## src/rtl/branch_resolver_pkg.sv

```systemverilog
// Shared types and constants for the branch resolution path.
package branch_resolver_pkg;

  localparam int BR_ADDR_W   = 32;
  localparam int BR_DEPTH    = 4;
  localparam int INSTR_BYTES = 4;

  typedef struct packed {
    logic [BR_ADDR_W-1:0] pc;
    logic [BR_ADDR_W-1:0] npc;
    logic                 taken;
  } pred_entry_t;

endpackage

```

## src/rtl/branch_resolver_fifo.sv

```systemverilog
// In-order queue of outstanding predictions; push, pop and clear with head/count visibility.
module resolve_fifo
  import branch_resolver_pkg::*;
#(
  parameter  int DEPTH = BR_DEPTH,
  localparam int PW    = $clog2(DEPTH),
  localparam int CW    = PW + 1
) (
  input  logic          clk,
  input  logic          rst_n,
  input  logic          push,
  input  pred_entry_t   push_data,
  input  logic          pop,
  input  logic          clear,
  output pred_entry_t   head,
  output logic [CW-1:0] count
);

  pred_entry_t   mem_q [DEPTH];
  logic [PW-1:0] wr_ptr_q, wr_ptr_d;
  logic [PW-1:0] rd_ptr_q, rd_ptr_d;
  logic [CW-1:0] count_q, count_d;

  always_comb begin
    wr_ptr_d = wr_ptr_q;
    rd_ptr_d = rd_ptr_q;
    count_d  = count_q;
    if (clear) begin
      // Equalise pointers instead of zeroing so storage indices stay untouched
      rd_ptr_d = wr_ptr_q;
      count_d  = '0;
    end else begin
      if (push) wr_ptr_d = wr_ptr_q + 1'b1;
      if (pop)  rd_ptr_d = rd_ptr_q + 1'b1;
      case ({push, pop})
        2'b10:   count_d = count_q + 1'b1;
        2'b01:   count_d = count_q - 1'b1;
        default: count_d = count_q;
      endcase
    end
  end

  always_ff @(posedge clk or negedge rst_n) begin
    if (!rst_n) begin
      wr_ptr_q <= '0;
      rd_ptr_q <= '0;
      count_q  <= '0;
    end else begin
      wr_ptr_q <= wr_ptr_d;
      rd_ptr_q <= rd_ptr_d;
      count_q  <= count_d;
    end
  end

  always_ff @(posedge clk) begin
    if (push && !clear) mem_q[wr_ptr_q] <= push_data;
  end

  assign head  = mem_q[rd_ptr_q];
  assign count = count_q;

endmodule

```

## src/rtl/branch_resolver.sv

```systemverilog
// Checks the oldest recorded prediction against execute, trains the predictor and redirects fetch on a miss.
module branch_resolver
  import branch_resolver_pkg::*;
#(
  parameter  int DEPTH  = BR_DEPTH,
  parameter  int ADDR_W = BR_ADDR_W,
  localparam int CW     = $clog2(DEPTH) + 1
) (
  input  logic              clk,
  input  logic              rst_n,
  input  logic              pred_valid,
  input  logic [ADDR_W-1:0] pred_pc,
  input  logic [ADDR_W-1:0] pred_npc,
  input  logic              pred_taken,
  output logic              pred_ready,
  input  logic              ex_valid,
  input  logic              ex_taken,
  input  logic [ADDR_W-1:0] ex_target,
  input  logic              ext_flush,
  output logic [ADDR_W-1:0] branch_pc,
  output logic [ADDR_W-1:0] branch_npc,
  output logic              actual_result,
  output logic              predict_update,
  output logic              flush,
  output logic [ADDR_W-1:0] flush_pc,
  output logic [CW-1:0]     pending,
  output logic [15:0]       mispredict_cnt
);

  localparam logic [CW-1:0]     DEPTH_C = CW'(DEPTH);
  localparam logic [ADDR_W-1:0] STEP_C  = ADDR_W'(INSTR_BYTES);

  pred_entry_t       push_entry, head;
  logic [CW-1:0]     count;
  logic              resolve, miss, train;
  logic              fifo_push, fifo_pop, fifo_clear;
  logic [ADDR_W-1:0] actual;
  logic              unused_head_taken;

  logic [ADDR_W-1:0] branch_pc_q, branch_pc_d;
  logic [ADDR_W-1:0] branch_npc_q, branch_npc_d;
  logic              actual_result_q, actual_result_d;
  logic              predict_update_q, predict_update_d;
  logic              flush_q, flush_d;
  logic [ADDR_W-1:0] flush_pc_q, flush_pc_d;
  logic [15:0]       mispredict_cnt_q, mispredict_cnt_d;

  assign push_entry        = '{pc: pred_pc, npc: pred_npc, taken: pred_taken};
  assign unused_head_taken = head.taken;

  // Ready ignores a same-cycle pop so a full queue never accepts a push
  assign pred_ready = (count < DEPTH_C) && !flush_q;

  always_comb begin
    resolve    = ex_valid && (count != '0);
    actual     = ex_taken ? ex_target : head.pc + STEP_C;
    miss       = (actual != head.npc);
    train      = resolve && !ext_flush;
    fifo_pop   = train;
    fifo_clear = ext_flush || (train && miss);
    fifo_push  = pred_valid && pred_ready && !fifo_clear;
  end

  always_comb begin
    branch_pc_d      = branch_pc_q;
    branch_npc_d     = branch_npc_q;
    actual_result_d  = actual_result_q;
    flush_pc_d       = flush_pc_q;
    mispredict_cnt_d = mispredict_cnt_q;
    predict_update_d = train;
    flush_d          = train && miss;
    if (train) begin
      branch_pc_d     = head.pc;
      branch_npc_d    = ex_target;
      actual_result_d = ex_taken;
    end
    if (train && miss) begin
      flush_pc_d       = actual;
      mispredict_cnt_d = mispredict_cnt_q + 16'd1;
    end
  end

  always_ff @(posedge clk or negedge rst_n) begin
    if (!rst_n) begin
      branch_pc_q      <= '0;
      branch_npc_q     <= '0;
      actual_result_q  <= 1'b0;
      predict_update_q <= 1'b0;
      flush_q          <= 1'b0;
      flush_pc_q       <= '0;
      mispredict_cnt_q <= '0;
    end else begin
      branch_pc_q      <= branch_pc_d;
      branch_npc_q     <= branch_npc_d;
      actual_result_q  <= actual_result_d;
      predict_update_q <= predict_update_d;
      flush_q          <= flush_d;
      flush_pc_q       <= flush_pc_d;
      mispredict_cnt_q <= mispredict_cnt_d;
    end
  end

  resolve_fifo #(.DEPTH(DEPTH)) u_fifo (
    .clk       (clk),
    .rst_n     (rst_n),
    .push      (fifo_push),
    .push_data (push_entry),
    .pop       (fifo_pop),
    .clear     (fifo_clear),
    .head      (head),
    .count     (count)
  );

  assign branch_pc      = branch_pc_q;
  assign branch_npc     = branch_npc_q;
  assign actual_result  = actual_result_q;
  assign predict_update = predict_update_q;
  assign flush          = flush_q;
  assign flush_pc       = flush_pc_q;
  assign pending        = count;
  assign mispredict_cnt = mispredict_cnt_q;

endmodule

```

## config.mk

```make
export PLATFORM = ihp-sg13g2
export DESIGN_NAME = branch_resolver
export DESIGN_NICKNAME = d
export VERILOG_FILES = /design/src/rtl/branch_resolver_pkg.sv /design/src/rtl/branch_resolver_fifo.sv /design/src/rtl/branch_resolver.sv
export SDC_FILE = /design/constraint.sdc
export NUM_CORES = 1
export LEC_CHECK = 0
export BUFFER_PORTS_ARGS = -buffer_cell sg13g2_buf_2
export CAP_MARGIN = 20
export CORE_UTILIZATION = 40
export DETAILED_ROUTE_END_ITERATION = 12
export GPL_ROUTABILITY_DRIVEN = 1
export HOLD_SLACK_MARGIN = 0.06
export PLACE_DENSITY = 0.61
export SLEW_MARGIN = 20
export SYNTH_ARGS = -nofsm -noshare
export SYNTH_HDL_FRONTEND = slang
export SYNTH_SLANG_ARGS = --single-unit
```

## constraint.sdc

```tcl
create_clock -name clk -period 5.7 [get_ports clk]
set_input_delay 0.285 -clock clk [delete_from_list [all_inputs] [get_ports clk]]
set_output_delay 0.285 -clock clk [all_outputs]
set_load 0.005 [all_outputs]
```

Word-level counts from Yosys, hierarchy flattened:

Memory sizes are Yosys's and may differ from the RTL's.
Cells that the tools add are included.

* flip-flop bits (word level): 122
* bits in latches: 0
* RAM bits: 260
* ROM bits: 0
* input bits: 103
* output and inout port bits: 119
* logic and storage cells: 44
* memories kept: 1

* add/sub/neg operators: 6
* multipliers: 0
* divide/modulo/power cells: 0
* order comparisons: 1
* eq/ne operators: 3
* shift-type cells: 0
* mux-type cells: 7
* bitwise operators: 1
* reduce and logical (&&, ||, !) cells: 15

Memory list
* u_fifo.mem_q: words 4, width 65, read ports 1, clocked after Yosys merged registers in 0, write ports 1, line branch_resolver_fifo.sv:19 `pred_entry_t mem_q [DEPTH];`

Operator list (number)
* $add A32 B3 Y32 const B: 1
* $mux W32: 1
* $ne A32 B32 Y1: 1
* $add A16 B1 Y16 const B: 1
* $logic_and A1 B1 Y1: 7
* $pmux W3 S2: 1
* $reduce_bool A3 Y1: 2
* $add A2 B1 Y2 const B: 2
* $mux W2: 2
* $add A3 B1 Y3 const B: 1
* $logic_not A1 Y1: 3
* $lt A3 B3 Y1 const B: 1
* $mux W3: 1
* $sub A3 B1 Y3 const B: 1
* $eq A2 B1 Y1 const B: 1
* $eq A2 B2 Y1 const B: 1
* $mux W1: 2
* $reduce_and A2 Y1: 1
* $reduce_bool A2 Y1: 1
* $logic_or A1 B1 Y1: 1
* $not A1 Y1: 1

Depth between registers and ports, before layout:

An unclocked memory read counts as a cell.

* depth after elaboration: 11
* depth in mapped cells: 22

Hierarchy:

From an unflattened synthesis, not the netlist that was laid out.

* cells, all modules: 1362
* area, all modules: 34242.8 um^2

Modules (own cells, without submodules)
* resolve_fifo: instances 1, cells an instance 673, area each 21774.6 um^2, seq. area each 13080.0 um^2
* branch_resolver: instances 1, cells an instance 689, area each 12468.2 um^2, seq. area each 5633.7 um^2

Least setup slack after synthesis:

No wires, ideal clock.

* path kind: flip-flop to flip-flop
* start: register u_fifo.rd_ptr_q[0]
* end: memory u_fifo.mem_q[0][35] (netlist name)
* setup time: 0.122 ns
* arrival time: 2.682 ns
* required time: 5.578 ns
* slack: 2.896 ns
* cell stages (with the launch flop): 23
* buffers on the path: 9
* clock period less this slack: 2.804 ns
* cell sequence: dfrbpq_1 -> buf_16 -> buf_16 -> mux4_1 -> buf_4 -> and4_1 -> buf_4 -> and4_1 -> buf_4 -> and3_1 -> buf_2 -> nand3_1 -> mux2_1 -> nand4_1 -> o21ai_1 -> nand2_2 -> nand2_2 -> inv_2 -> buf_8 -> nor4_2 -> buf_8 -> buf_16 -> mux2_1

* cells in the longest elaborated chain, start to end: 11

RTL lines
* from (decl): line branch_resolver_fifo.sv:21 `logic [PW-1:0] rd_ptr_q, rd_ptr_d;`
* from (signal assigned): line branch_resolver_fifo.sv:50 `rd_ptr_q <= rd_ptr_d;`
* $mem_v2 Z4 W65 (*)
* $add A32 B3 Y32: line branch_resolver.sv:56 `actual = ex_taken ? ex_target : head.pc + STEP_C;`
* $mux W32: line branch_resolver.sv:56
* $ne A32 B32 Y1 (*): line branch_resolver.sv:57 `miss = (actual != head.npc);`
* $logic_and A1 B1 Y1 (*): line branch_resolver.sv:60 `fifo_clear = ext_flush || (train && miss);`
* $logic_or A1 B1 Y1 (*): line branch_resolver.sv:60
* $logic_not A1 Y1 (*): line branch_resolver_fifo.sv:56, branch_resolver.sv:61
* $logic_and A1 B1 Y1: line branch_resolver.sv:61 `fifo_push = pred_valid && pred_ready && !fifo_clear;`
* $logic_and A1 B1 Y1 (*): line branch_resolver_fifo.sv:56 `if (push && !clear) mem_q[wr_ptr_q] <= push_data;`
* $mux W1 (*): line branch_resolver_fifo.sv:56
* $mux W1 (not written as such) (*): line branch_resolver_fifo.sv:56
* to (decl): line branch_resolver_fifo.sv:19

Mark *: on every way between the ends. The rest lies on a longest branch, timed or not.

Worst setup path in the final report:

* start: register u_fifo.rd_ptr_q[0]
* end: memory u_fifo.mem_q[2][61] (netlist name)

The elaborated chain is that of the path after synthesis.

==> report_table.html <==
<table>
<tr><th>Metric</th><th>Value</th></tr>
<tr><th colspan="2">Flow run</th></tr>
<tr><td>Max-cap check violation count</td><td>0</td></tr>
<tr><th colspan="2">Placed design</th></tr>
<tr><td>Final HPWL DP</td><td>~59,000 um</td></tr>
<tr><td>Placed Area</td><td>approximately 37,000 um^2</td></tr>
<tr><td>Weighted congestion reported at the end of routability-driven placement</td><td>0.512</td></tr>
<tr><td>Buffers added on ports</td><td>220</td></tr>
<tr><td>Pre-CTS setup slack</td><td>between 0.9 and 1 ns</td></tr>
<tr><th colspan="2">Clock tree</th></tr>
<tr><td>Clock net sink count</td><td>between 300 and 400</td></tr>
<tr><td>Post-CTS setup buffers</td><td>0</td></tr>
<tr><td>H-tree depth</td><td>3</td></tr>
<tr><td>Clock tree from TritonCTS</td><td>done</td></tr>
<tr><td>CTS Buffer Depth</td><td>3</td></tr>
<tr><td>Number of buffers inserted during clock tree synthesis</td><td>57</td></tr>
<tr><td>Library cell used as clock root buffer</td><td>buf_16</td></tr>
<tr><td>Clk slew on worst S/H paths</td><td>~0.030 ns</td></tr>
<tr><td>Resized cells post-CTS</td><td>0</td></tr>
<tr><td>Latest clock arrival within the worst-skew pair</td><td>between 0.2 and 0.3 ns</td></tr>
<tr><td>Number of buffers added to fix hold violations after cts</td><td>0</td></tr>
<tr><th colspan="2">Global routing</th></tr>
<tr><td>Number of global-route vias before repair</td><td>about 13,000</td></tr>
<tr><td>First-pass GRT wire length</td><td>107,000 um</td></tr>
<tr><td>Total Routing Usage GR</td><td>under 10%</td></tr>
<tr><td>Pin count of the biggest net entering global routing</td><td>9</td></tr>
<tr><td>Global route overflow</td><td>0</td></tr>
<tr><td>Antenna violations before repair</td><td>1</td></tr>
<tr><th colspan="2">STA</th></tr>
<tr><td>Number of max-fanout violations in the final report</td><td>0</td></tr>
<tr><td>Slew at the pin closest to its max-slew limit</td><td>~0.47 ns</td></tr>
<tr><td>Final setup violation count</td><td>0</td></tr>
<tr><td>Share of the cycle needed by the critical path after routing</td><td>82.6%</td></tr>
<tr><td>Sum of negative setup slack</td><td>0 ns</td></tr>
<tr><td>Worst slew slack as a fraction of its limit</td><td>around four fifths</td></tr>
<tr><td>Setup slack after layout</td><td>around 0.99 ns</td></tr>
<tr><td>Clock period minus final worst setup slack</td><td>4.71 ns</td></tr>
<tr><td>Maximum clock rate</td><td>~210 MHz</td></tr>
<tr><td>Worst Clk Skew</td><td>0.0105 ns</td></tr>
<tr><td>Setup repair after global routing missed its margin</td><td>false</td></tr>
<tr><td>Final hold viol count</td><td>0</td></tr>
<tr><td>Final Slew Violations</td><td>0</td></tr>
<tr><th colspan="2">Detailed routing</th></tr>
<tr><td>Total wire length after detailed routing</td><td>about 74,000 um</td></tr>
<tr><td>Via count</td><td>approximately 12,000</td></tr>
<tr><td>DRC violation total after the first TritonRoute iteration</td><td>around 560</td></tr>
<tr><td>Via-per-instance ratio</td><td>6.18</td></tr>
<tr><td>Pre-antenna DRT Iters</td><td>5</td></tr>
<tr><td>DRC viols</td><td>0</td></tr>
<tr><td>Average wire per cell in the routed design</td><td>38.4 um</td></tr>
<tr><td>Count of nets left with antenna violations after detail routing</td><td>0</td></tr>
<tr><th colspan="2">Power</th></tr>
<tr><td>Total power after layout</td><td>around 12 mW</td></tr>
<tr><td>Lkg Pwr</td><td>3140 nW</td></tr>
<tr><td>Total power density per cell area</td><td>between 200 and 300 nW/um^2</td></tr>
<tr><td>IR Drop Worst-Case VDD</td><td>around 3.7 mV</td></tr>
<tr><th colspan="2">Logic synthesis</th></tr>
<tr><td>Post-synthesis cell area</td><td>34,700 um^2</td></tr>
<tr><td>Post-synth top area cell</td><td>dfrbpq_1</td></tr>
<tr><td>Syn_area_per_cell</td><td>about 25 um^2</td></tr>
<tr><td>Share of the yosys chip area belonging to registers</td><td>roughly 53%</td></tr>
<tr><td>Number of cells produced by synthesis</td><td>roughly 1,400</td></tr>
<tr><td>Cell types with the largest area share after synthesis</td><td>dfrbpq_1 (53%), mux2_1 (19%), mux4_1 (7.1%)</td></tr>
<tr><td>Synthesis warning total</td><td>1</td></tr>
<tr><td>Number of library cell types mapped by synthesis</td><td>37</td></tr>
<tr><td>Count of state elements after synthesis</td><td>378</td></tr>
<tr><td>Top-area cell type share of the netlist area</td><td>between 50% and 60%</td></tr>
<tr><th colspan="2">Floorplanning</th></tr>
<tr><td>Die width</td><td>between 300 and 400 um</td></tr>
<tr><td>Effective utilization at floorplan</td><td>40.6%</td></tr>
<tr><td>Placeable core region</td><td>approximately 86,000 um^2</td></tr>
<tr><td>Site row count</td><td>77</td></tr>
<tr><td>Area of the die</td><td>109,000 um^2</td></tr>
<tr><td>Vert. Die Dim</td><td>roughly 330 um</td></tr>
<tr><td>I/O pin count</td><td>between 200 and 250</td></tr>
<tr><td>Tap cell count</td><td>0</td></tr>
<tr><th colspan="2">Cells and area</th></tr>
<tr><td>Total inserted antenna cells</td><td>0</td></tr>
<tr><td>Share of final-layout standard cells stronger than drive strength 1</td><td>between 15 and 20%</td></tr>
<tr><td>Number of nets in the layout</td><td>2,037</td></tr>
<tr><td>Most common cell after layout, fill and taps aside</td><td>dfrbpq_1</td></tr>
<tr><td>Highest-count cells in the layout ignoring fill and taps</td><td>dfrbpq_1 (378), mux2_1 (356), tiehi (256)</td></tr>
<tr><td>Post-Layout Inst Area</td><td>~40,000 um^2</td></tr>
<tr><td>Layout overhead on the synthesized area</td><td>14.7%</td></tr>
<tr><th colspan="2">Worst setup path</th></tr>
<tr><td>Required time reported for the critical path endpoint</td><td>between 5 and 6 ns</td></tr>
<tr><td>Startpoint kind of the worst setup timing path</td><td>register</td></tr>
<tr><td>Crit path capture type</td><td>register</td></tr>
<tr><td>CP most frequent cell</td><td>buf_1</td></tr>
<tr><td>Endpoint of the most critical register-to-register path</td><td>u_fifo.mem_q[2][61]</td></tr>
<tr><td>Cell-by-cell trace of the critical path</td><td>buf_1 -&gt; buf_2 -&gt; buf_1 -&gt; mux4_1 -&gt; and4_1 -&gt; nand3_1 -&gt; o21ai_1 -&gt; and4_1 -&gt; nand4_1 -&gt; o21ai_1 -&gt; nand2_2 -&gt; nand2_2 -&gt; inv_2 -&gt; buf_1 -&gt; nor4_2 -&gt; buf_2 -&gt; buf_1 -&gt; mux2_1</td></tr>
<tr><td>Reg-to-reg slack, setup</td><td>around 0.99 ns</td></tr>
<tr><td>Register-to-Register Path Depth</td><td>18</td></tr>
<tr><td>Classification of the worst setup path</td><td>reg -&gt; reg</td></tr>
<tr><td>CP arrival</td><td>around 4.9 ns</td></tr>
<tr><td>Source of the worst register-to-register timing path</td><td>u_fifo.rd_ptr_q[0]</td></tr>
<tr><td>Worst-path fanout max</td><td>8</td></tr>
<tr><td>Stage delay of the slowest cell on the critical path</td><td>between 0.3 and 0.4 ns</td></tr>
<tr><td>Critical path startpoint</td><td>u_fifo.rd_ptr_q[0]</td></tr>
<tr><td>Crit path capture</td><td>u_fifo.mem_q[2][61]</td></tr>
<tr><td>Cell with the biggest individual delay on the critical path</td><td>nor4_2</td></tr>
<tr><th colspan="2">Worst hold path</th></tr>
<tr><td>Path category of the worst min-delay check</td><td>in -&gt; reg</td></tr>
<tr><th colspan="2">Outcome</th></tr>
<tr><td>Run status</td><td>finished clean</td></tr>
</table>
final cells by class:
cell class                 instances  area, um^2
fill                            4777       45800
sequential                       378       18500
inverter                          22         122
timing repair buffer             345        2950
clock buffer                      58        2630
multi-input combinational        874       13800
tie                              256        1860
state kept, by name (all words and copies together) (netlist names), 2 cells and up:
name             flops
u_fifo.mem_q       256
branch_npc          32
branch_pc           32
flush_pc            32
mispredict_cnt      16
u_fifo.count         3
u_fifo.rd_ptr_q      2
u_fifo.wr_ptr_q      2
routing by layer:
layer / part of all wire [%] / global-route usage, % / wire length, um / vias to the layer above
Metal2: 51 / 20.2 / 37500 / 5585
Metal1: - / - / - / 6215
Metal3: 48 / 15.4 / 35700 / 153
Metal5: 0.0054 / 0 / 4 / -
Metal4: 1.2 / 0.0234 / 916 / 2
Yosys cell counts (all sizes together):
library cell  instances
nor3                 18
xor2                 32
and4                 13
nor4                 14
nand3                30
xnor2                62
a21o                  7
tiehi                 1
or3                   2
a221oi                5
a22oi                 7
nand4                20
nand2b               15
inv                  22
and2                 15
and3                  9
nor2b                18
buf                 128
nand2                62
nand3b                3
dfrbpq              378
a21oi                23
mux4                 65
or4                   6
o21ai                62
mux2                356
nor2                 25
or2                   5
worst max-delay path, delay by kind of cell (launching register included):
kind / cells / cell delay [ns]
buffers and inverters: 7 / 1.75
AND/OR/NAND/NOR: 7 / 1.60
multiplexers: 2 / 0.55
flip-flops: 1 / 0.34
AO/OA/AOI/OAI: 2 / 0.34
power by group:
part           internal [mW]  total (mW)  switching [mW]
sequential              5.28        5.75           0.467
combinational           1.88        3.62            1.74
clock                   1.48        2.27           0.784
total                   8.65        11.6            2.99
how the worst min path moves through the flow:
stage                                  start                 end  slack, ns  depth (start not counted)
after global placement    mispredict_cnt[15]  mispredict_cnt[15]       0.27                          1
after global routing               ext_flush     u_fifo.count[2]       0.07                          2
after detailed placement  mispredict_cnt[15]  mispredict_cnt[15]       0.27                          1
after CTS                          ext_flush     u_fifo.count[2]       0.08                          2
after floorplan           mispredict_cnt[15]  mispredict_cnt[15]       0.27                          1
final                              ext_flush     u_fifo.count[2]       0.16                          2
cell families after synthesis:
group,synth area share [%]
other cells,0.0209
buf+inv,7.05
simple gates,7.07
mux,25.7
flops,53.3
compound gates,2.92
xor+xnor,3.93
per-stage QoR:
stage               utilization [%]  hold slack, ns  std cells
CTS                            46.5          0.0838       1933
finish                         46.5           0.157       1933
global placement               43.4           0.274       1874
global route                   46.5          0.0750       1933
floorplan                         -           0.268       1658
detailed placement             43.5           0.274       1875
Note: power is estimated with default switching activity, not from simulation.
